Note: the PDK is modified. The flow below ran on ASAP7 with modified .lib files, in which the cells' delays, pin capacitances and power were randomly rescaled. The results are therefore not those of the original ASAP7. The other PDK files (.lef, .gds, wire RC) are unchanged.

### src/rtl/definitions.sv
// Shared BeeF core type definitions: program counter type and hardware loop
// stack constants used by the loop-address source and its skip controller.
package definitions;

  localparam int PC_BITS    = 16;
  localparam int LOOP_DEPTH = 16;

  typedef logic [PC_BITS-1:0] PROGRAM_COUNTER;
  typedef PROGRAM_COUNTER     LOOP_ADDR;

  typedef enum logic {
    LOOP_IDLE = 1'b0,
    LOOP_SKIP = 1'b1
  } loop_state;

endpackage

### src/rtl/loop_stack_unit_skip_fsm.sv
// Skip controller for `[` with a zero accumulator: tracks bracket nesting
// while fetch discards instructions up to the matching `]`.
module loop_skip_fsm
  import definitions::*;
#(
  parameter int SKIP_WIDTH = 8
) (
  input  logic clk,
  input  logic reset,
  input  logic skip_start,
  input  logic open_seen,
  input  logic close_seen,
  output logic skipping,
  output logic sat_error
);

  loop_state             state_q, state_d;
  logic [SKIP_WIDTH-1:0] depth_q, depth_d;

  // NOTE: every output of this block gets a default first, so no path can
  // leave a signal unassigned and infer a latch.
  always_comb begin
    state_d   = state_q;
    depth_d   = depth_q;
    sat_error = 1'b0;
    unique case (state_q)
      LOOP_IDLE: begin
        if (skip_start) begin
          state_d = LOOP_SKIP;
          depth_d = SKIP_WIDTH'(1);
        end
      end
      LOOP_SKIP: begin
        if (open_seen && !close_seen) begin
          // Saturate rather than wrap; the lost nesting level is reported.
          if (&depth_q) sat_error = 1'b1;
          else          depth_d   = depth_q + SKIP_WIDTH'(1);
        end else if (close_seen && !open_seen) begin
          if (depth_q <= SKIP_WIDTH'(1)) begin
            depth_d = '0;
            state_d = LOOP_IDLE;
          end else begin
            depth_d = depth_q - SKIP_WIDTH'(1);
          end
        end
      end
      default: begin
        state_d = LOOP_IDLE;
        depth_d = '0;
      end
    endcase
  end

  // NOTE: state registers use non-blocking assignments so every flop samples
  // the pre-edge value of every other flop.
  always_ff @(posedge clk) begin
    if (reset) begin
      state_q <= LOOP_IDLE;
      depth_q <= '0;
    end else begin
      state_q <= state_d;
      depth_q <= depth_d;
    end
  end

  assign skipping = (state_q == LOOP_SKIP);

endmodule

### src/rtl/loop_stack_unit.sv
// Hardware loop-address stack for the BeeF core: holds loop-body start
// addresses for `[`/`]` and exposes the top entry as pc_loaded for fetch.
module loop_stack_unit
  import definitions::*;
#(
  parameter int PC_WIDTH   = PC_BITS,
  parameter int DEPTH      = LOOP_DEPTH,
  parameter int SKIP_WIDTH = 8
) (
  input  logic                clk,
  input  logic                reset,
  input  logic [PC_WIDTH-1:0] pc,
  input  logic                push,
  input  logic                pop,
  input  logic                skip_start,
  input  logic                open_seen,
  input  logic                close_seen,
  output logic [PC_WIDTH-1:0] pc_loaded,
  output logic                skipping,
  output logic                full,
  output logic                empty,
  output logic                overflow,
  output logic                underflow
);

  localparam int AW    = $clog2(DEPTH);
  localparam int CNT_W = AW + 1;

  logic [PC_WIDTH-1:0] entry_q [DEPTH];
  logic [CNT_W-1:0]    count_q, count_d;
  logic                overflow_q, overflow_d;
  logic                underflow_q, underflow_d;

  logic                wr_en;
  logic [AW-1:0]       wr_idx;
  logic [AW-1:0]       top_idx;
  logic [PC_WIDTH-1:0] push_addr;
  logic                stack_active;
  logic                sat_error;

  loop_skip_fsm #(
    .SKIP_WIDTH(SKIP_WIDTH)
  ) u_skip_fsm (
    .clk       (clk),
    .reset     (reset),
    .skip_start(skip_start),
    .open_seen (open_seen),
    .close_seen(close_seen),
    .skipping  (skipping),
    .sat_error (sat_error)
  );

  assign empty     = (count_q == '0);
  assign full      = (count_q == CNT_W'(DEPTH));
  assign top_idx   = count_q[AW-1:0] - AW'(1);
  assign push_addr = pc + PC_WIDTH'(1);
  assign pc_loaded = empty ? '0 : entry_q[top_idx];

  // The stack is frozen while skipping and on the cycle a skip begins.
  assign stack_active = !skipping && !skip_start;

  always_comb begin
    count_d     = count_q;
    overflow_d  = overflow_q | sat_error;
    underflow_d = underflow_q;
    wr_en       = 1'b0;
    wr_idx      = count_q[AW-1:0];
    if (stack_active) begin
      if (push && pop && !empty) begin
        // Replace the top entry: loop exit and re-entry in one instruction.
        wr_en  = 1'b1;
        wr_idx = top_idx;
      end else if (push) begin
        if (full) begin
          overflow_d = 1'b1;
        end else begin
          wr_en   = 1'b1;
          count_d = count_q + CNT_W'(1);
        end
      end else if (pop) begin
        if (empty) underflow_d = 1'b1;
        else       count_d     = count_q - CNT_W'(1);
      end
    end
  end

  always_ff @(posedge clk) begin
    if (reset) begin
      count_q     <= '0;
      overflow_q  <= 1'b0;
      underflow_q <= 1'b0;
    end else begin
      count_q     <= count_d;
      overflow_q  <= overflow_d;
      underflow_q <= underflow_d;
    end
  end

  // NOTE: the entry array has no reset; count alone defines which entries are
  // valid, so clearing storage would only cost reset fan-out.
  always_ff @(posedge clk) begin
    if (wr_en) entry_q[wr_idx] <= push_addr;
  end

  assign overflow  = overflow_q;
  assign underflow = underflow_q;

endmodule

### config.mk
export PLATFORM = asap7
export DESIGN_NAME = loop_stack_unit
export DESIGN_NICKNAME = d
export VERILOG_FILES = /design/src/rtl/definitions.sv /design/src/rtl/loop_stack_unit_skip_fsm.sv /design/src/rtl/loop_stack_unit.sv
export SDC_FILE = /design/constraint.sdc
export NUM_CORES = 1
export LEC_CHECK = 0
export ABC_AREA = 1
export BUFFER_PORTS_ARGS = -buffer_cell BUFx2_ASAP7_75t_R
export CELL_PAD_IN_SITES_DETAIL_PLACEMENT = 0
export CELL_PAD_IN_SITES_GLOBAL_PLACEMENT = 1
export CORE_MARGIN = 1.5
export CORE_UTILIZATION = 26
export CORNER = WC
export CTS_CLUSTER_DIAMETER = 8
export DETAILED_ROUTE_END_ITERATION = 10
export GPL_TIMING_DRIVEN = 0
export PLACE_DENSITY = 0.46
export SLEW_MARGIN = 20
export SYNTH_ARGS = -nofsm -noshare
export SYNTH_HDL_FRONTEND = slang
export SYNTH_HIERARCHICAL = 1
export SYNTH_MINIMUM_KEEP_SIZE = 0
export SYNTH_SLANG_ARGS = --single-unit
export TNS_END_PERCENT = 50
export WC_NLDM_LIB_FILES = /design/modified/asap7sc7p5t_AO_RVT_SS_nldm_211120.lib /design/modified/asap7sc7p5t_INVBUF_RVT_SS_nldm_220122.lib /design/modified/asap7sc7p5t_OA_RVT_SS_nldm_211120.lib /design/modified/asap7sc7p5t_SIMPLE_RVT_SS_nldm_211120.lib /design/modified/asap7sc7p5t_SEQ_RVT_SS_nldm_220123.lib
### constraint.sdc
# times in ps, capacitances in fF
create_clock -name clk -period 1160 [get_ports clk]
set_input_delay 232 -clock clk [delete_from_list [all_inputs] [get_ports clk]]
set_output_delay 232 -clock clk [all_outputs]
set_load 3 [all_outputs]
### asap7_excerpts/config.mk
# Excerpt of asap7/config.mk
# A value set with ?= is a default, which the design's own settings replace.
export DONT_USE_CELLS          = *x1p*_ASAP7* *xp*_ASAP7*
export DONT_USE_CELLS          += SDF* ICG*
export MIN_ROUTING_LAYER       ?= M2
export MIN_CLK_ROUTING_LAYER   ?= M4
export MAX_ROUTING_LAYER       ?= M7
### asap7_excerpts/tech.lef
# Excerpt of asap7/lef/asap7_tech_1x_201209.lef
LAYER M1
  TYPE ROUTING ;
  DIRECTION VERTICAL ;
  PITCH 0.036 ;
  WIDTH 0.018 ;
END M1
LAYER M2
  TYPE ROUTING ;
  DIRECTION HORIZONTAL ;
  WIDTH 0.018 ;
  PITCH 0.045 0.036 ;
END M2
LAYER M3
  TYPE ROUTING ;
  DIRECTION VERTICAL ;
  PITCH 0.036 ;
  WIDTH 0.018 ;
END M3
LAYER M4
  TYPE ROUTING ;
  DIRECTION HORIZONTAL ;
  PITCH 0.048 ;
  WIDTH 0.024 ;
END M4
LAYER M5
  TYPE ROUTING ;
  DIRECTION VERTICAL ;
  PITCH 0.048 ;
  WIDTH 0.024 ;
END M5
LAYER M6
  TYPE ROUTING ;
  DIRECTION HORIZONTAL ;
  PITCH 0.064 ;
  WIDTH 0.032 ;
END M6
LAYER M7
  TYPE ROUTING ;
  DIRECTION VERTICAL ;
  PITCH 0.064 ;
  WIDTH 0.032 ;
  TYPE ROUTING ;
  DIRECTION VERTICAL ;
END M7
# Excerpt of asap7/lef/asap7sc7p5t_28_R_1x_220121a.lef
SITE asap7sc7p5t
  CLASS CORE ;
  SIZE 0.054 BY 0.270 ;
END asap7sc7p5t
### asap7_excerpts/setRC.tcl
# Excerpt of asap7/setRC.tcl
# Resistance in kohm and capacitance in fF, per um of wire. Final timing uses extracted values instead.
set_layer_rc -layer M2 -resistance 4.62311E-02 -capacitance 1.84542E-01
set_layer_rc -layer M3 -resistance 3.63251E-02 -capacitance 1.53955E-01
set_layer_rc -layer M4 -resistance 2.03083E-02 -capacitance 1.89434E-01
set_layer_rc -layer M5 -resistance 1.93005E-02 -capacitance 1.71593E-01
set_layer_rc -layer M6 -resistance 1.18619E-02 -capacitance 1.76146E-01
set_layer_rc -layer M7 -resistance 1.25311E-02 -capacitance 1.47030E-01
set_wire_rc -signal -resistance 3.23151E-02 -capacitance 1.73323E-01
set_wire_rc -clock -resistance 5.13971E-02 -capacitance 1.44549E-01
### asap7_excerpts/modified/cells.lib
/* modified .lib: these are not the original PDK's values */
/* An excerpt, not the whole library; the values are the modified ones that the flow read. Cells:
   for some kinds of gate, the type with the most total area after synthesis of run 1. Some cells of
   the worst setup path after layout of run 1 are included. Some of that path's arcs have their
   delay table, with only the index points near the path's slews and loads. The other tables are
   samples, cut to their first index points. Units and nominal conditions, the same in each file,
   are given once. Other cells, attributes and tables are omitted. */
/* /design/modified/asap7sc7p5t_AO_RVT_SS_nldm_211120.lib (modified) */
library (asap7sc7p5t_AO_RVT_SS_nldm_211120) {
  delay_model : table_lookup;
  capacitive_load_unit (1,ff);
  leakage_power_unit : "1pW";
  time_unit : "1ps";
  voltage_unit : "1V";
  nom_voltage : 0.63;
  lu_table_template (delay_template_7x7_x1) {
    variable_1 : input_net_transition;
    variable_2 : total_output_net_capacitance;
  }
  cell (AO22x1_ASAP7_75t_R) {
    area : 0.13122;
    leakage_power () {
      value : 1389.31;
    }
    pin (Y) {
      direction : output;
      function : "(A1 * A2) + (B1 * B2)";
      timing () {
        related_pin : "A1";
        timing_sense : positive_unate;
        timing_type : combinational;
        cell_rise (delay_template_7x7_x1) {
          index_1 ("5, 10, 20");
          index_2 ("0.72, 1.44");
          values ( \
            "53.9725, 64.0251", \
            "56.3744, 66.4261", \
            "60.9551, 70.9959" \
          );
        }
      }
    }
    pin (A1) {
      direction : input;
      capacitance : 0.496803;
    }
    pin (A2) {
      direction : input;
      capacitance : 0.544371;
    }
    pin (B1) {
      direction : input;
      capacitance : 0.528828;
    }
    pin (B2) {
      direction : input;
      capacitance : 0.565395;
    }
  }
}
/* /design/modified/asap7sc7p5t_INVBUF_RVT_SS_nldm_220122.lib (modified) */
library (asap7sc7p5t_INVBUF_RVT_SS_nldm_211120) {
  lu_table_template (delay_template_7x7_x1) {
    variable_1 : input_net_transition;
    variable_2 : total_output_net_capacitance;
  }
  power_lut_template (power_template_7x7_x1) {
    variable_1 : input_transition_time;
    variable_2 : total_output_net_capacitance;
  }
  cell (BUFx2_ASAP7_75t_R) {
    area : 0.0729;
    leakage_power () {
      value : 1169.26;
    }
    pin (Y) {
      direction : output;
      function : "A";
      timing () {
        related_pin : "A";
        timing_sense : positive_unate;
        timing_type : combinational;
        cell_fall (delay_template_7x7_x1) {
          index_1 ("20, 40");
          index_2 ("2.88, 5.76, 11.52");
          values ( \
            "45.5045, 55.0637, 72.6111", \
            "54.0211, 63.5423, 80.9077" \
          );
        }
      }
    }
    pin (A) {
      direction : input;
      capacitance : 0.562215;
    }
  }
  cell (INVx1_ASAP7_75t_R) {
    area : 0.04374;
    leakage_power () {
      value : 714.23;
    }
    pin (Y) {
      direction : output;
      function : "!A";
      timing () {
        related_pin : "A";
        timing_sense : negative_unate;
        timing_type : combinational;
        cell_fall (delay_template_7x7_x1) {
          index_1 ("40, 80");
          index_2 ("0.72, 1.44");
          values ( \
            "17.424, 22.8275", \
            "23.4979, 31.2873" \
          );
        }
      }
      internal_power () {
        related_pin : "A";
        rise_power (power_template_7x7_x1) {
          index_1 ("5, 10");
          index_2 ("0.72, 1.44, 2.88");
          values ( \
            "0.18121, 0.184008, 0.185996", \
            "0.17603, 0.180017, 0.182362" \
          );
        }
      }
    }
    pin (A) {
      direction : input;
      capacitance : 0.868149;
    }
  }
}
/* /design/modified/asap7sc7p5t_OA_RVT_SS_nldm_211120.lib (modified) */
library (asap7sc7p5t_OA_RVT_SS_nldm_211120) {
  lu_table_template (delay_template_7x7_x1) {
    variable_1 : input_net_transition;
    variable_2 : total_output_net_capacitance;
  }
  power_lut_template (power_template_7x7_x1) {
    variable_1 : input_transition_time;
    variable_2 : total_output_net_capacitance;
  }
  cell (OA211x2_ASAP7_75t_R) {
    area : 0.11664;
    pin (Y) {
      direction : output;
      function : "(A1 * B * C) + (A2 * B * C)";
      timing () {
        related_pin : "A2";
        timing_sense : positive_unate;
        timing_type : combinational;
        cell_rise (delay_template_7x7_x1) {
          index_1 ("80, 160");
          index_2 ("2.88, 5.76");
          values ( \
            "79.8687, 93.3076", \
            "97.2343, 110.995" \
          );
        }
      }
    }
    pin (A1) {
      direction : input;
      capacitance : 0.452518;
    }
    pin (A2) {
      direction : input;
      capacitance : 0.481403;
    }
    pin (B) {
      direction : input;
      capacitance : 0.364942;
    }
    pin (C) {
      direction : input;
      capacitance : 0.375156;
    }
  }
  cell (OAI21x1_ASAP7_75t_R) {
    area : 0.11664;
    leakage_power () {
      value : 1336.45;
    }
    pin (Y) {
      direction : output;
      function : "(!A1 * !A2) + (!B)";
      internal_power () {
        related_pin : "B";
        when : "(!A1 * A2)";
        rise_power (power_template_7x7_x1) {
          index_1 ("5, 10");
          index_2 ("0.72, 1.44");
          values ( \
            "0.445135, 0.450705", \
            "0.437223, 0.442781" \
          );
        }
      }
    }
    pin (A1) {
      direction : input;
      capacitance : 1.02824;
    }
    pin (A2) {
      direction : input;
      capacitance : 0.874367;
    }
    pin (B) {
      direction : input;
      capacitance : 1.16756;
    }
  }
}
/* /design/modified/asap7sc7p5t_SIMPLE_RVT_SS_nldm_211120.lib (modified) */
library (asap7sc7p5t_SIMPLE_RVT_SS_nldm_211120) {
  lu_table_template (delay_template_7x7_x1) {
    variable_1 : input_net_transition;
    variable_2 : total_output_net_capacitance;
  }
  cell (AND3x1_ASAP7_75t_R) {
    area : 0.08748;
    leakage_power () {
      value : 1010.23;
    }
    pin (Y) {
      direction : output;
      function : "(A * B * C)";
      timing () {
        related_pin : "A";
        timing_sense : positive_unate;
        timing_type : combinational;
        cell_rise (delay_template_7x7_x1) {
          index_1 ("5, 10, 20");
          index_2 ("0.72, 1.44, 2.88");
          values ( \
            "38.1883, 45.1354, 57.1874", \
            "39.6298, 46.5359, 58.6224", \
            "42.9341, 49.8604, 61.9384" \
          );
        }
      }
    }
    pin (A) {
      direction : input;
      capacitance : 0.609021;
    }
    pin (B) {
      direction : input;
      capacitance : 0.567358;
    }
    pin (C) {
      direction : input;
      capacitance : 0.566481;
    }
  }
  cell (FAx1_ASAP7_75t_R) {
    area : 0.20412;
    leakage_power () {
      value : 2356.74;
    }
    pin (CON) {
      direction : output;
      function : "(!A * !B) + (!A * !CI) + (!B * !CI)";
      timing () {
        related_pin : "A";
        timing_sense : negative_unate;
        timing_type : combinational;
        cell_rise (delay_template_7x7_x1) {
          index_1 ("5, 10, 20");
          index_2 ("0.72, 1.44, 2.88");
          values ( \
            "38.3118, 50.5681, 74.8749", \
            "40.5497, 52.8436, 77.2085", \
            "44.5027, 56.8403, 81.1824" \
          );
        }
      }
    }
    pin (SN) {
      direction : output;
      function : "(A * B * !CI) + (A * !B * CI) + (!A * B * CI) + (!A * !B * !CI)";
    }
    pin (A) {
      direction : input;
      capacitance : 1.66461;
    }
    pin (B) {
      direction : input;
      capacitance : 1.82137;
    }
    pin (CI) {
      direction : input;
      capacitance : 1.38214;
    }
  }
  cell (NAND2x1_ASAP7_75t_R) {
    area : 0.08748;
    leakage_power () {
      value : 1407.46;
    }
    pin (Y) {
      direction : output;
      function : "(!A) + (!B)";
      timing () {
        related_pin : "A";
        timing_sense : negative_unate;
        timing_type : combinational;
        cell_rise (delay_template_7x7_x1) {
          index_1 ("5, 10");
          index_2 ("0.72, 1.44, 2.88");
          values ( \
            "27.777, 36.5847, 53.829", \
            "30.8281, 39.7114, 57.0273" \
          );
        }
      }
    }
    pin (A) {
      direction : input;
      capacitance : 0.961895;
    }
    pin (B) {
      direction : input;
      capacitance : 0.961422;
    }
  }
  cell (NOR2x1_ASAP7_75t_R) {
    area : 0.08748;
    leakage_power () {
      value : 1650.09;
    }
    pin (Y) {
      direction : output;
      function : "(!A * !B)";
      timing () {
        related_pin : "A";
        timing_sense : negative_unate;
        timing_type : combinational;
        cell_rise (delay_template_7x7_x1) {
          index_1 ("20, 40");
          index_2 ("1.44, 2.88, 5.76, 11.52");
          values ( \
            "25.434, 35.6559, 55.8335, 96.1015", \
            "30.6994, 41.4389, 61.6737, 101.817" \
          );
        }
        cell_fall (delay_template_7x7_x1) {
          index_1 ("20, 40, 80");
          index_2 ("1.44, 2.88");
          values ( \
            "23.2298, 31.0789", \
            "31.1794, 39.5562", \
            "42.7688, 54.1159" \
          );
        }
      }
    }
    pin (A) {
      direction : input;
      capacitance : 1.42911;
    }
    pin (B) {
      direction : input;
      capacitance : 1.45259;
    }
  }
  cell (OR3x1_ASAP7_75t_R) {
    area : 0.08748;
    leakage_power () {
      value : 745.079;
    }
    pin (Y) {
      direction : output;
      function : "(A) + (B) + (C)";
      timing () {
        related_pin : "A";
        timing_sense : positive_unate;
        timing_type : combinational;
        cell_rise (delay_template_7x7_x1) {
          index_1 ("5, 10, 20");
          index_2 ("0.72, 1.44");
          values ( \
            "25.4111, 31.8486", \
            "27.7147, 34.1839", \
            "32.3088, 38.7437" \
          );
        }
      }
    }
    pin (A) {
      direction : input;
      capacitance : 0.752375;
    }
    pin (B) {
      direction : input;
      capacitance : 0.699937;
    }
    pin (C) {
      direction : input;
      capacitance : 0.700651;
    }
  }
  cell (XOR2x2_ASAP7_75t_R) {
    area : 0.16038;
    leakage_power () {
      value : 3094.04;
    }
    pin (Y) {
      direction : output;
      function : "(A * !B) + (!A * B)";
      timing () {
        related_pin : "A";
        timing_sense : positive_unate;
        timing_type : combinational;
        when : "!B";
        cell_rise (delay_template_7x7_x1) {
          index_1 ("5, 10, 20");
          index_2 ("1.44, 2.88, 5.76");
          values ( \
            "49.5668, 58.7284, 74.5139", \
            "51.7524, 60.8945, 76.6688", \
            "55.5174, 64.6592, 80.4081" \
          );
        }
      }
    }
    pin (A) {
      direction : input;
      capacitance : 0.889618;
    }
    pin (B) {
      direction : input;
      capacitance : 0.946214;
    }
  }
}
/* /design/modified/asap7sc7p5t_SEQ_RVT_SS_nldm_220123.lib (modified) */
library (asap7sc7p5t_SEQ_RVT_SS_nldm_220123) {
  lu_table_template (delay_template_7x7) {
    variable_1 : input_net_transition;
    variable_2 : total_output_net_capacitance;
  }
  power_lut_template (passive_power_template_7x1) {
    variable_1 : input_transition_time;
  }
  cell (DFFHQNx1_ASAP7_75t_R) {
    area : 0.2916;
    leakage_power () {
      value : 3966.78;
    }
    pin (QN) {
      direction : output;
      function : "IQN";
      timing () {
        related_pin : "CLK";
        timing_sense : non_unate;
        timing_type : rising_edge;
        cell_fall (delay_template_7x7) {
          index_1 ("20, 40");
          index_2 ("1.44, 2.88");
          values ( \
            "109.136, 126.404", \
            "118.149, 135.42" \
          );
        }
      }
    }
    pin (CLK) {
      direction : input;
      capacitance : 0.562764;
      internal_power () {
        when : "(!D * !QN)";
        fall_power (passive_power_template_7x1) {
          index_1 ("5, 10");
          values ( \
            "0.600232, 0.597435" \
          );
        }
      }
    }
    pin (D) {
      direction : input;
      capacitance : 0.661155;
    }
    ff (IQN,IQNN) {
      clocked_on : "CLK";
      next_state : "!D";
    }
  }
}
Results with the modified .lib:
# Yosys cells after proc, flatten, opt, wreduce, memory -nomap -nowiden
# Memory sizes are Yosys's and may differ from the RTL's.
# Index checks and enable logic that the tools add are counted.
[op_classes] eq_ne=6 n_reduce_logical=16 add_sub_neg=6 magnitude_cmp=1 bitwise=4 n_mux=31
[ops] cell="$mux W8" n=5
[ops] cell="$mux W5" n=4
[ops] cell="$mux W1" n=17
[ops] cell="$add A16 B1 Y16 const B" n=1
[ops] cell="$mux W16" n=1
[ops] cell="$pmux W8 S2" n=1
[ops] cell="$reduce_and A5 Y1" n=2
[ops] cell="$add A8 B1 Y8 const B" n=1
[ops] cell="$le A8 B1 Y1 const B" n=1
[ops] cell="$mux W4" n=2
[ops] cell="$reduce_and A8 Y1" n=1
[ops] cell="$sub A8 B1 Y8 const B" n=1
[ops] cell="$ne A2 B2 Y1 const B" n=3
[ops] cell="$ne A3 B3 Y1 const B" n=2
[ops] cell="$add A5 B1 Y5 const B" n=1
[ops] cell="$eq A5 B5 Y1 const B" n=1
[ops] cell="$logic_and A1 B1 Y1" n=5
[ops] cell="$logic_not A1 Y1" n=5
[ops] cell="$logic_not A5 Y1" n=1
[ops] cell="$sub A5 B1 Y5 const B" n=1
[ops] cell="$sub A4 B1 Y4 const B" n=1
[ops] cell="$not A1 Y1" n=3
[ops] cell="$reduce_and A3 Y1" n=1
[ops] cell="$pmux W1 S2" n=1
[ops] cell="2 further kinds" n=2
[word_totals] word_cells=70 memories=1 out_inout_bits=21 mem_bits_rw=256 in_bits=23 regBits=16
[mem_list] name="entry_q" words=16 word_bits=16 rd=1 rd_clocked_by_memory_dff=0 wr=1 line="loop_stack_unit.sv:29" rtl="logic [PC_WIDTH-1:0] entry_q [DEPTH];"

# Logic depth before layout (Yosys ltp)
# Gate-level depths: netlist of run 1.
[depth] ltp_word=9 depth_mapped=13 mapped_depth_nobuf=11

# Cells and area by module
# The synthesis of run 1 kept the hierarchy.
[by_module_without_submodules] mod="loop_stack_unit" area_per_inst_um2=211.512 seq_area_each_um2=76.691 cells_per_inst=1664 instances=1
[by_module_without_submodules] mod="loop_skip_fsm" area_per_inst_um2=13.822 seq_area_each_um2=2.624 cells_per_inst=134 instances=1

# Worst setup path before layout of run 1
# OpenSTA, ideal clock, no wires.
[synth_path] path_type="register -> output" start="register count_q[0]" end="output pc_loaded[2]" required_time_ps=928.0 arrival_time_ps=722.6 stages_incl_launch_ff=11 path_buffers=3 path_slack_ps=205.4 cell_sequence="DFFHQNx1 > BUFx5 > NAND2x1 > NAND2x1 > AND2x2 > BUFx2 > BUFx2 > OA211x2 > NOR2x1 > OAI21x1 > INVx1"
[synth_via] elab_chain_len=3 word_cells_on_any_way=4 cone_classes="1 x add/sub; 1 x mux; 1 x reduce/logical; 1 x memory"
[synth_lines] element="start: declaration" line="loop_stack_unit.sv:30" rtl="logic [CNT_W-1:0] count_q, count_d;"
[synth_lines] element="start signal: assignment" line="loop_stack_unit.sv:93" rtl="count_q <= count_d;"
[synth_lines] element="$sub A4 B1 Y4" line="loop_stack_unit.sv:55" rtl="assign top_idx = count_q[AW-1:0] - AW'(1);"
[synth_lines] element="$mem_v2 Z16 W16"
[synth_lines] element="$mux W16 *" line="loop_stack_unit.sv:57" rtl="assign pc_loaded = empty ? '0 : entry_q[top_idx];"
[synth_lines] element="end: declaration" line="loop_stack_unit.sv:18" rtl="output logic [PC_WIDTH-1:0] pc_loaded,"
# Every way passes the cells marked *; elsewhere a longest branch is shown, timed or not.

# Worst setup path after layout of run 1
[layout_path] start="register count_q[0]" end="output pc_loaded[3]"
# The elaborated chain is that of the path after synthesis.

# The excerpt's cells in the synthesized netlist of run 1
[synth_cells_by_type] lib_cell="DFFHQNx1" n=272 area_um2=79.315
[synth_cells_by_type] lib_cell="OAI21x1" n=605 area_um2=70.567
[synth_cells_by_type] lib_cell="INVx1" n=352 area_um2=15.396
[synth_cells_by_type] lib_cell="NOR2x1" n=71 area_um2=6.211
[synth_cells_by_type] lib_cell="AO22x1" n=45 area_um2=5.905
[synth_cells_by_type] lib_cell="BUFx2" n=77 area_um2=5.613
[synth_cells_by_type] lib_cell="AND3x1" n=42 area_um2=3.674
[synth_cells_by_type] lib_cell="OA211x2" n=29 area_um2=3.383
[synth_cells_by_type] lib_cell="XOR2x2" n=10 area_um2=1.604
[synth_cells_by_type] lib_cell="NAND2x1" n=17 area_um2=1.487
[synth_cells_by_type] lib_cell="OR3x1" n=3 area_um2=0.262
[synth_cells_by_type] lib_cell="FAx1" n=1 area_um2=0.204
[synth_cells_by_type] lib_cell="types not in the excerpt (21)" n=274 area_um2=31.712
[synth_cells_by_type] lib_cell="total" n=1798 area_um2=225.334

# Cell delays on the worst setup path of the routed design of run 1
# With extracted wires. A load is pins plus wire; the timer also models wire resistance, so a delay can differ from the table's value at that load.
[layout_path_start] path_type="register -> output" launch_clk_at_ps=189.9
[layout_arcs] lib_cell="DFFHQNx1" arc="CLK to QN" edge_in_out="rise to fall" wire_delay_in_ps=0.0 in_slew_ps=26.1 fanout=2 load_fF=1.92 cell_delay_ps=117.6
[layout_arcs] lib_cell="BUFx6f" arc="A to Y" edge_in_out="fall to fall" wire_delay_in_ps=0.1 in_slew_ps=60.5 fanout=7 load_fF=9.73 cell_delay_ps=57.6
[layout_arcs] lib_cell="NOR2x1" arc="A to Y" edge_in_out="fall to rise" wire_delay_in_ps=2.0 in_slew_ps=33.1 fanout=3 load_fF=5.45 cell_delay_ps=57.2
[layout_arcs] lib_cell="NOR2x2" arc="A to Y" edge_in_out="rise to fall" wire_delay_in_ps=0.5 in_slew_ps=95.3 fanout=5 load_fF=8.49 cell_delay_ps=66.2
[layout_arcs] lib_cell="INVx2" arc="A to Y" edge_in_out="fall to rise" wire_delay_in_ps=0.6 in_slew_ps=76.1 fanout=9 load_fF=10.29 cell_delay_ps=60.5
[layout_arcs] lib_cell="BUFx2" arc="A to Y" edge_in_out="rise to rise" wire_delay_in_ps=2.3 in_slew_ps=89.8 fanout=10 load_fF=12.17 cell_delay_ps=100.9
[layout_arcs] lib_cell="OA211x2" arc="A2 to Y" edge_in_out="rise to rise" wire_delay_in_ps=0.8 in_slew_ps=117.8 fanout=1 load_fF=4.13 cell_delay_ps=93.3
[layout_arcs] lib_cell="NOR2x1" arc="A to Y" edge_in_out="rise to fall" wire_delay_in_ps=2.1 in_slew_ps=55.0 fanout=1 load_fF=1.79 cell_delay_ps=37.7
[layout_arcs] lib_cell="OAI21x1" arc="A1 to Y" edge_in_out="fall to rise" wire_delay_in_ps=0.4 in_slew_ps=38.2 fanout=1 load_fF=2.29 cell_delay_ps=43.3
[layout_arcs] lib_cell="INVx1" arc="A to Y" edge_in_out="rise to fall" wire_delay_in_ps=0.7 in_slew_ps=60.7 fanout=1 load_fF=0.73 cell_delay_ps=20.7
[layout_arcs] lib_cell="BUFx2" arc="A to Y" edge_in_out="fall to fall" wire_delay_in_ps=0.1 in_slew_ps=21.2 fanout=1 load_fF=3.15 cell_delay_ps=46.7
[layout_path_end] arrival_time_ps=901.5 required_time_ps=928.0 path_slack_ps=26.5

Results with the modified .lib:
==> results of run 1 <==
[how the worst min path moves through the flow]
stage	from	endpoint	slack (ps)	cells after the start
global route	pc[0]	entry_q[3][0]	92	2
detailed placement	entry_q[12][11]	entry_q[12][11]	121	3
finish	pc[0]	entry_q[3][0]	104	2
floorplan	entry_q[12][11]	entry_q[12][11]	118	3
global placement	entry_q[12][11]	entry_q[12][11]	120	3
CTS	pc[0]	entry_q[3][0]	94	2
[registers in the layout, summed over array words and instances, names as in the netlist]
register	count
underflow	1
u_skip_fsm/skipping	1
count_q	5
u_skip_fsm/depth_q	8
overflow	1
entry_q	256
[logic make-up after synthesis]
logic type / after synthesis / synth area share [%]
compound gates: 807 / 42.2
fa+ha+maj: 1 / 0.0906
flops: 272 / 35.2
simple gates: 192 / 8.33
buf+inv: 507 / 12.8
xor+xnor: 19 / 1.35
[placed cells by master (no fill, tap or decap), types with 3 or more instances in the layout]
cell	instances
BUFx3	41
NAND2x1	16
BUFx2	114
OA211x2	29
OA22x2	47
AO21x1	43
INVx5	5
NOR2x1	70
NOR3x1	4
BUFx8	3
INVx1	349
AO22x1	44
OAI21x1	605
XOR2x2	10
OA21x2	18
AND3x1	42
INVx2	29
BUFx12f	3
XNOR2x2	9
DFFHQNx1	272
NOR2x2	8
BUFx16f	28
INVx4	4
AND4x1	5
OAI22x1	17
AND2x4	5
BUFx4f	9
OR3x1	3
AND2x2	27
BUFx6f	29
AOI21x1	3
INVx3	5
NAND2x2	9
[synthesized netlist by cell type, drive strengths merged (25+ instances only)]
master    n
DFFHQN  272
AND2     32
AO22     45
AND3     44
NOR2     78
OA211    29
INV     375
NAND2    25
OAI21   605
OA22     47
BUF     132
AO21     43
[power by group through the flow]
| stage | Sequential, mW | Combinational [mW] | Clock [mW] |
|---|---|---|---|
| after floorplan | 0.469 | 0.377 | 0 |
| after global placement | 0.475 | 0.451 | 0 |
| after detailed placement | 0.476 | 0.454 | 0 |
| after CTS | 0.464 | 0.457 | 0.330 |
| after global routing | 0.467 | 0.475 | 0.340 |
| final | 0.464 | 0.455 | 0.327 |
[final cells by class]
type / instances / area (sq um) / area share, %
multi-input cells: 1019 / 117 / 46.7
inverters: 375 / 16.8 / 6.69
clock inverters: 21 / 2.27 / 0.906
well taps: 271 / 7.90 / 3.15
flip-flops and latches: 272 / 79.3 / 31.6
plain buffers: 132 / 12.6 / 5.02
clock buffers: 37 / 10.6 / 4.20
repair buffers: 59 / 4.43 / 1.76
[repair_timing]
action / 4_1_cts / 5_1_grt
gates cloned: 0 / 0
pin swaps: 3 / 3
hold buffers: 0 / 0
endpoints found under the setup margin: 16 / 16
resized for setup: 23 / 10
setup buffers: 3 / 2
[layer usage]
metal	global-route usage, %	part of all wire [%]
M7	0	0
M6	0	0
M5	1.14	1.6
M4	1.40	4.9
M3	18.2	48
M2	22.2	45
[through the flow]
step / area [sq um] / power [mW] / setup WS (ps) / std cells
floorplan: 225 / 0.846 / 205 / 1798
global placement: 236 / 0.926 / -98.8 / 2111
detailed placement: 237 / 0.930 / 65.8 / 2123
CTS: 251 / 1.25 / 1.02 / 2184
global route: 251 / 1.28 / -2.36 / 2186
finish: 251 / 1.25 / 26.5 / 2186
[worst max-delay path: stages, from the launching register on]
cell and delay [ps]:
DFFHQNx1 118, BUFx6f 58, NOR2x1 57, NOR2x2 66, INVx2 60, BUFx2 101
OA211x2 93, NOR2x1 38, OAI21x1 43, INVx1 21, BUFx2 47
==> key figures, run 1 <==
Run status
  – Status: completed

Worst setup path
  – Worst R2R Start: u_skip_fsm/skipping
  – FF-to-FF path depth: 12
  – CP required: just over 900 ps
  – Startpoint Class: register
  – R2r setup slk: 194 ps
  – Worst Setup SP: count_q[0]
  – CP Max Fanout: 10
  – Critical path type: reg -> out
  – Worst Setup EP: pc_loaded[3]
  – RR Endpoint: entry_q[6][6]
  – Worst setup EP type: primary output
  – CP arrival: approximately 900 ps

Route
  – Via density: roughly 7.6
  – Routed via count: 16,600
  – Detailed-route DRC error count: 0
  – Router iterations before antenna repair: 4
  – M2 WL: approximately 3600 um
  – Iter 0 DRT Violations: about 250
  – Antenna-violating nets left: 0
  – Routed len/inst: 3.62 um
  – M4 wire length: roughly 390 um
  – M3 WL: between 3000 and 4000 um
  – WL final: slightly below 8000 um

Yosys
  – Synthesis Warnings: 33
  – Synth area leader: DFFHQNx1
  – Cells after Synth: roughly 1,800
  – Top cells by area, synth: DFFHQNx1, OAI21x1, INVx1
  – Main synth FF type: DFFHQNx1
  – Avg Cell Area, Syn: 0.125 sq um
  – Post-synthesis register bit count: around 270
  – Post-synthesis sequential area ratio: roughly a third
  – Synth Cell Area: roughly 230 sq um
  – Yosys top cell area share: 35.2%
  – Syn Nets: 1,822
  – Synth cell types: 33
  – Asr flop ratio synth: 0%

Cells and area
  – N_diodes: 0
  – # fillers: just over 4,000
  – Final core occ: about 30%
  – Synth-to-layout area growth: 11.5%
  – Share of layout cells above drive strength 1: a little under a quarter
  – Final Net Count: between 1,500 and 2,000

Timing
  – Fmax: around 880 MHz
  – RSZ-0062 raised after global routing: yes
  – Tcrit/Tclk final: between 90 and 100%
  – Setup TNS: 0 ps
  – Min Clock Period, post-route: approximately 1100 ps
  – Worst slew margin: between 20% and 30%
  – Slew @ Worst Pin: ~230 ps
  – Hold Fails Final Rpt: 0
  – Hold WS: approximately 100 ps
  – Setup violations, final: 0
  – Clock Skew: 17.7 ps
  – Final slew viol count: 0

Clock tree
  – Skew-Pair Late Insertion Delay: 190 ps
  – Depth of the CTS H-tree: 1
  – CTS tree: built
  – Cts bufs inserted: 31
  – Clock Sinks: ~270
  – CTS root buffer: BUFx8
  – CTS clk-pin slew, worst paths: 28 ps
  – CTS Buffer Depth: 3

Power
  – Sw Ratio: between 30% and 40%
  – Pleak: between 2000 and 3000 nW
  – Clock power frac: between 20% and 30%
  – Maximum VDD drop: 0.00127 V
  – Combinational power share: a little over a third
  – Power share of the sequential group: between 30% and 40%
  – Internal: between 0.8 and 0.9 mW
  – Sw power: 0.408 mW
  – PD cells: roughly 5000 nW/um^2

Floorplan
  – Initial Util: about a quarter
  – Area of the core: 857 sq um
  – Die ar.: around 1100 sq um
  – Die Span X: ~32 um
  – # rows: 108
  – I/O pin cnt: 44
  – Vert. Die Dim: approximately 32 um

GRT
  – Total gr overflow: 0
  – GRT Total Usage: under 10%
  – Vias in the first global route: 14,300
  – Pin count of the biggest net entering global routing: 16
  – First-pass GRT wire length: roughly 11,000 um

Placement
  – Gpl congestion: 0.601
  – IO buf count: 42
  – Post-DP HPWL: about 5800 um

Job
  – Max-Cap Viols: 0

Worst hold path
  – Hold WC Path Type: in -> reg
Note: power is estimated with default switching activity, not from simulation.
==> run 2, diff against run 1 <==
--- a/config.mk
+++ b/config.mk
@@ -5,7 +5,6 @@
 export SDC_FILE = /design/constraint.sdc
 export NUM_CORES = 1
 export LEC_CHECK = 0
-export ABC_AREA = 1
 export BUFFER_PORTS_ARGS = -buffer_cell BUFx2_ASAP7_75t_R
 export CELL_PAD_IN_SITES_DETAIL_PLACEMENT = 0
 export CELL_PAD_IN_SITES_GLOBAL_PLACEMENT = 1
@@ -15,6 +14,7 @@
 export CTS_CLUSTER_DIAMETER = 8
 export DETAILED_ROUTE_END_ITERATION = 10
 export GPL_TIMING_DRIVEN = 0
+export HOLD_SLACK_MARGIN = 6.0
 export PLACE_DENSITY = 0.46
 export SLEW_MARGIN = 20
 export SYNTH_ARGS = -nofsm -noshare
Results with the modified .lib:
==> key figures, run 2 <==
Run status
  – Status: completed

Worst setup path
  – CP required: 928 ps (about the same)
  – CP Cell Sequence: BUFx6f > INVx1 > BUFx2 > BUFx4f > AO21x1 > AND2x2 > OR4x1 > AOI21x1 > BUFx3
  – Worst setup EP type: primary output
  – CP arrival: 910 ps (+8 ps)
  – Startpoint Class: register
  – Max incr delay on CP: 131 ps (+13 ps)
  – CP Max Fanout: 10 (unchanged)
  – Critical path type: reg -> out
  – Crit-path slowest cell: DFFHQNx1
  – CP delay by family, top: buffers and inverters
  – R2r setup slk: 99 ps (-95 ps)
  – Crit path buffers/inverters: 5 (unchanged)

Yosys
  – Cells after Synth: 1,477 (-18%)
  – Simple-Gate Fraction of Synth Area: 23.9% (+16 points)
  – XOR/XNOR Fraction of Synth Area: 2.03% (+0.68 points)
  – Largest family of logic cells by synthesized area: compound AO/OA/AOI/OAI gates
  – Synth area leader: DFFHQNx1
  – Top cells by area, synth: DFFHQNx1, OA21x2, NAND2x1
  – Avg Cell Area, Syn: 0.134 sq um (+6.6%)
  – Synth cell types: 46 (+39%)
  – Synthesis Warnings: 33 (unchanged)
  – Syn Nets: 1,501 (-18%)
  – Post-synthesis adder-cell area fraction: 0.103% (+0.013 points)
  – Synth Cell Area: 197 sq um (-12%)
  – Post-synthesis sequential area ratio: 40.2% (+5.0 points)
  – Compound-cell area share of the yosys netlist: 27.7% (-15 points)
  – Main synth FF type: DFFHQNx1
  – Post-synthesis register bit count: 272 (unchanged)
  – Cell with the most instances after synthesis: DFFHQNx1
  – Yosys top cell area share: 40.2% (+5.0 points)
  – Commonest cells in the netlist: DFFHQNx1, NAND2x1, OA21x2
  – Asr flop ratio synth: 0% (unchanged)

Timing
  – Slew @ Worst Pin: 243 ps (+11.3 ps)
  – Fmax: 876 MHz (-0.71%)
  – Setup ws final: 18.4 ps (-8.10 ps)
  – Final slew viol count: 0 (unchanged)
  – Hold WS: 108 ps (+4.30 ps)
  – Worst slew margin: 24.1% (-3.5 points)
  – Hold Fails Final Rpt: 0 (unchanged)
  – Min Clock Period, post-route: 1142 ps (+8.10 ps)
  – RSZ-0062 raised after global routing: yes
  – Clock Skew: 20.7 ps (+3.05 ps)
  – Setup violations, final: 0 (unchanged)
  – Tcrit/Tclk final: 98.4% (+0.70 points)

Worst hold path
  – Hold WC Path Type: in -> reg

Route
  – Iter 0 DRT Violations: 268 (+8.9%)
  – Routed len/inst: 3.69 um (+1.7%)
  – M4 wire length: 408 um (+5.7%)
  – Routed via count: 15,000 (-9.6%)
  – Router iterations before antenna repair: 4 (unchanged)
  – M2 WL: 2950 um (-17%)
  – Detailed-route DRC error count: 0 (unchanged)
  – Via density: 7.99 (+5.1%)
  – Antenna-violating nets left: 0 (unchanged)
  – M3 WL: 3420 um (-11%)
  – WL final: 6940 um (-12%)

GRT
  – GRT Total Usage: 8.55% (-0.36 points)
  – Pin count of the biggest net entering global routing: 17 (+1)
  – Vias in the first global route: 13,000 (-9.3%)
  – First-pass GRT wire length: 9350 um (-13%)
  – Total gr overflow: 0 (unchanged)

Clock tree
  – CTS root buffer: BUFx8
  – CTS tree: built
  – CTS Buffer Depth: 3 (unchanged)
  – CTS clk-pin slew, worst paths: 27 ps (about the same)
  – Cts bufs inserted: 31 (unchanged)
  – Clock Sinks: 272 (unchanged)
  – # hold bufs at CTS: 0 (unchanged)
  – Skew-Pair Late Insertion Delay: 188 ps (-2 ps)
  – Depth of the CTS H-tree: 1 (unchanged)

Floorplan
  – Vert. Die Dim: 30.6 um (-5.8%)
  – Area of the core: 751 sq um (-12%)
  – Die ar.: 934 sq um (-11%)
  – I/O pin cnt: 44 (unchanged)
  – Initial Util: 26.3% (about the same)
  – # rows: 101 (-6.5%)
  – Die Span X: 30.6 um (-5.8%)

Power
  – Internal: 0.952 mW (+14%)
  – Power share of the sequential group: 34.6% (-2.6 points)
  – Maximum VDD drop: 0.00171 V (+34%)
  – Pleak: 2900 nW (+5.2%)
  – Clock power frac: 24.2% (-2.0 points)
  – PD cells: 5860 nW/um^2 (+18%)
  – Combinational power share: 41.3% (+4.8 points)
  – Total power draw: 1.34 mW (+7.8%)
  – Sw Ratio: 29.0% (-3.8 points)
  – Sw power: 0.389 mW (-4.6%)

Cells and area
  – Commonest cells after routing, fill and taps aside: DFFHQNx1, NAND2x1, OA21x2
  – Final Net Count: 1,630 (-15%)
  – Commonest non-fill, non-tap cell in the layout: DFFHQNx1
  – N_diodes: 0 (unchanged)
  – Synth-to-layout area growth: 16.2%
  – Max reg flops: 256 (unchanged)
  – # fillers: 3,462 (-14%)
  – Top reg by flops: entry_q
  – Top flop regs: entry_q: 256 flops, u_skip_fsm/depth_q: 8 flops, count_q: 5 flops
  – Share of layout cells above drive strength 1: 48.1% (+25 points)

Placement
  – Gpl congestion: 0.590 (-1.8%)
  – IO buf count: 41 (-2.4%)
  – Placement Setup Slack: 4.51 ps (-61.3 ps)
  – Post-DP HPWL: 4930 um (-15%)

Job
  – Max-Cap Viols: 0 (unchanged)
==> run 2: worst reg2reg max path, stage delays in order (launching register included) <==
cell	delay, ps
DFFHQNx1	111
BUFx6f	57
BUFx2	48
AND4x1	35
BUFx6f	48
NAND2x2	91
INVx2	78
OR5x1	120
AND4x1	59
BUFx6f	58
NAND2x2	86
BUFx6f	59
BUFx3	50
BUFx3	63
OA21x2	56
==> run 2: routing by layer <==
metal | vias to the layer above | track usage, % | part of all wire (%)
M1 | 5389 | - | -
M3 | 666 | 18.0 | 49
M6 | 0 | 0 | 0.10
M2 | 8856 | 20.3 | 43
M7 | - | 0 | 0
M4 | 113 | 1.44 | 5.9
M5 | 4 | 1.47 | 2.2
==> run 2: worst paths after layout <==
check | cells past startpoint | to | startpoint
setup / recovery | 9 | pc_loaded[9] | count_q[3]
hold / removal | 3 | count_q[3] | reset
setup reg to reg | 14 | entry_q[14][4] | count_q[1]
hold reg to reg | 1 | entry_q[13][11] | entry_q[13][11]
==> run 2: cell type report <==
type | count | area [sq um] | area share, %
multi-input cells | 1037 | 107 | 46.5
inverters | 40 | 1.81 | 0.788
flip-flops and latches | 272 | 79.3 | 34.6
clock inverters | 22 | 3.48 | 1.52
well taps | 253 | 7.38 | 3.21
repair buffers | 97 | 8.06 | 3.51
plain buffers | 127 | 12.5 | 5.45
clock buffers | 34 | 10.1 | 4.42
==> run 2: logic make-up after synthesis <==
logic type / count (synthesis)
AOI/OAI and AO/OA: 495
xor gates and xnor gates: 25
and+or+nand+nor: 516
buffers and inverters: 168
adders and majority gates: 1
DFF: 272
==> run 2: timing repair <==
item                                    CTS  global route
pin swaps                                13            27
gates cloned                              0             3
gates resized for setup                  87            37
endpoints found under the setup margin   16            14
setup buffers                            11            26
==> run 2: stage by stage <==
step / TNS [ps] / instances / utilization, % / instance area [sq um]
3_3_place_gp: -8605 / 1771 / 27.7 / 208
4_1_cts: -11.8 / 1853 / 30.1 / 226
2_1_floorplan: 0 / 1477 / - / 197
6_report: 0 / 1882 / 30.6 / 229
5_1_grt: -98.9 / 1882 / 30.6 / 229
3_5_place_dp: 0 / 1787 / 27.8 / 209
==> run 2: power by group through the flow <==
| stage | Combinational [mW] | Sequential (mW) | Clock [mW] |
|---|---|---|---|
| floorplan | 0.424 | 0.470 | 0 |
| global placement | 0.517 | 0.477 | 0 |
| detailed placement | 0.517 | 0.476 | 0 |
| CTS | 0.537 | 0.465 | 0.327 |
| global route | 0.571 | 0.468 | 0.336 |
| finish | 0.555 | 0.465 | 0.325 |
==> run 3, diff against run 2 <==
--- a/config.mk
+++ b/config.mk
@@ -13,7 +13,7 @@
 export CORNER = WC
 export CTS_CLUSTER_DIAMETER = 8
 export DETAILED_ROUTE_END_ITERATION = 10
-export GPL_TIMING_DRIVEN = 0
+export GPL_TIMING_DRIVEN = 1
 export HOLD_SLACK_MARGIN = 6.0
 export PLACE_DENSITY = 0.46
 export SLEW_MARGIN = 20
Results with the modified .lib:
==> key figures, run 3 (synthesized netlist as in run 2, its figures left out) <==
Route
  – WL final: 5780 um (-17%)
  – Router iterations before antenna repair: 4 (unchanged)
  – Detailed-route DRC error count: 0 (unchanged)
  – Antenna-violating nets left: 0 (unchanged)
  – Routed via count: 13,800 (-8.3%)
  – Routed len/inst: 3.24 um (-12%)
  – Iter 0 DRT Violations: 255 (-4.9%)
  – Via density: 7.73 (-3.2%)

Worst setup path
  – Worst setup EP type: primary output
  – CP required: 928 ps (about the same)
  – CP arrival: 929 ps (+19 ps)
  – CP Max Fanout: 4 (-6)
  – Startpoint Class: register
  – CP Cell Sequence: BUFx6f > AND2x4 > AO21x1 > AO221x1 > AO222x2 > OR3x1 > AOI21x1 > BUFx3
  – Max incr delay on CP: 156 ps (+26 ps)
  – Critical path type: reg -> out
  – Crit-path slowest cell: DFFHQNx3
  – R2r setup slk: 140 ps (+41 ps)
  – Crit path buffers/inverters: 2 (-3)
  – CP delay by family, top: compound AO/OA/AOI/OAI gates

GRT
  – Total gr overflow: 0 (unchanged)
  – First-pass GRT wire length: 8010 um (-14%)
  – Vias in the first global route: 12,000 (-7.2%)
  – Pin count of the biggest net entering global routing: 43 (+26)
  – GRT Total Usage: 7.12% (-1.4 points)

Floorplan
  – # rows: 101 (unchanged)
  – Initial Util: 26.3% (unchanged)
  – Die Span X: 30.6 um (unchanged)
  – Area of the core: 751 sq um (unchanged)
  – Vert. Die Dim: 30.6 um (unchanged)
  – Die ar.: 934 sq um (unchanged)
  – I/O pin cnt: 44 (unchanged)

Clock tree
  – Depth of the CTS H-tree: 1 (unchanged)
  – CTS Buffer Depth: 3 (unchanged)
  – # hold bufs at CTS: 0 (unchanged)
  – Skew-Pair Late Insertion Delay: 190 ps (+2 ps)
  – Clock Sinks: 272 (unchanged)
  – CTS clk-pin slew, worst paths: 28 ps (about the same)
  – CTS tree: built
  – Cts bufs inserted: 30 (-3.2%)
  – CTS root buffer: BUFx8

Timing
  – Clock Skew: 22.7 ps (+1.99 ps)
  – Final slew viol count: 0 (unchanged)
  – Hold Fails Final Rpt: 0 (unchanged)
  – RSZ-0062 raised after global routing: yes
  – Setup violations, final: 1 (+1)
  – Worst slew margin: 22.4% (-1.7 points)
  – Min Clock Period, post-route: 1161 ps (+19.4 ps)
  – Slew @ Worst Pin: 248 ps (+5.41 ps)
  – Tcrit/Tclk final: 100% (+1.7 points)
  – Setup ws final: -0.988 ps (-19.4 ps)
  – Fmax: 861 MHz (-1.7%)

Cells and area
  – Max reg flops: 256 (unchanged)
  – Post-Layout Inst Area: 221 sq um (-3.9%)
  – Share of layout cells above drive strength 1: 44.8% (-3.2 points)
  – Commonest non-fill, non-tap cell in the layout: DFFHQNx1
  – Top reg by flops: entry_q
  – Final Net Count: 1,530 (-6.1%)
  – Commonest cells after routing, fill and taps aside: DFFHQNx1, NAND2x1, OA21x2
  – N_diodes: 0 (unchanged)
  – Sequential cell area: 79.4 sq um (+0.13%)
  – Multi-input logic area: 107 sq um (about the same)
  – Top flop regs: entry_q: 256 flops, u_skip_fsm/depth_q: 8 flops, count_q: 5 flops
  – Synth-to-layout area growth: 11.7%
  – # fillers: 3,315 (-4.2%)

Run status
  – Status: complete, but fails checks
  – Failing checks: negative setup slack

Placement
  – Gpl congestion: 0.555 (-6.0%)
  – Placed instance area: 202 sq um (-3.2%)
  – IO buf count: 43 (+4.9%)
  – Post-DP HPWL: 3730 um (-24%)

Power
  – Pleak: 2780 nW (-4.2%)
  – Maximum VDD drop: 0.00166 V (-3.1%)
  – PD cells: 5950 nW/um^2 (+1.6%)
  – Total power draw: 1.31 mW (-2.4%)

Job
  – Max-Cap Viols: 0 (unchanged)

Worst hold path
  – Hold WC Path Type: in -> reg
run 3: changes by cell type in the layout (fill, tap and decap cells not counted), moves of 4 or more:
cell,before,now
CKINVDCx5p33,6,1
BUFx6f,29,10
AO22x2,4,0
BUFx2,142,72
BUFx4f,11,2
AO22x1,1,5
DFFHQNx1,272,268
run 3: report_power, final:
group          switching, mW  internal [mW]
Clock                  0.129          0.197
Sequential            0.0395          0.424
Combinational          0.196          0.323
Total                  0.365          0.944
run 3: final timing paths:
| check | start | end | depth (start not counted) |
|---|---|---|---|
| max reg2reg | count_q[0] | entry_q[12][9] | 11 |
| max | count_q[1] | pc_loaded[6] | 8 |
| min | reset | count_q[3] | 3 |
| min reg2reg | entry_q[12][11] | entry_q[12][11] | 1 |
run 3: worst min-delay path: stages:
cell	delay [ps]
BUFx2	27
INVx1	34
AND3x1	40
run 3: layer usage:
metal / wire (um) / GRT usage [%]
M7: 0 / 0
M5: 122 / 1.18
M6: 0 / 0
M2: 2490 / 17.0
M4: 319 / 1.25
M3: 2840 / 15.0
run 3: repair_timing:
item	CTS	global route
cloned	1	2
setup buffers	18	5
resized for setup	51	20
hold endpoints to repair	0	0
endpoints found under the setup margin	16	16
pin swaps	11	12
run 3: area by class of cell:
type,instances,share of cell area (%)
multi-input cells,1037,48.4
flip-flops and latches,272,36.0
repair buffers,125,5.29
clock buffers,37,4.76
well taps,253,3.35
clock inverters,19,1.31
inverters,40,0.840
run 3: through the flow:
| stage | hold slack [ps] | TNS [ps] | setup slack, ps | cells | utilization, % |
|---|---|---|---|---|---|
| 6_report | 116 | -0.988 | -0.988 | 1783 | 29.4 |
| 5_1_grt | 109 | -157 | -33.6 | 1783 | 29.4 |
| 4_1_cts | 106 | -36.3 | -16.4 | 1776 | 29.2 |
| 3_5_place_dp | 123 | 0 | 113 | 1701 | 27.0 |
| 3_3_place_gp | 122 | 0 | 117 | 1701 | 27.0 |
| 2_1_floorplan | 119 | 0 | 167 | 1477 | - |
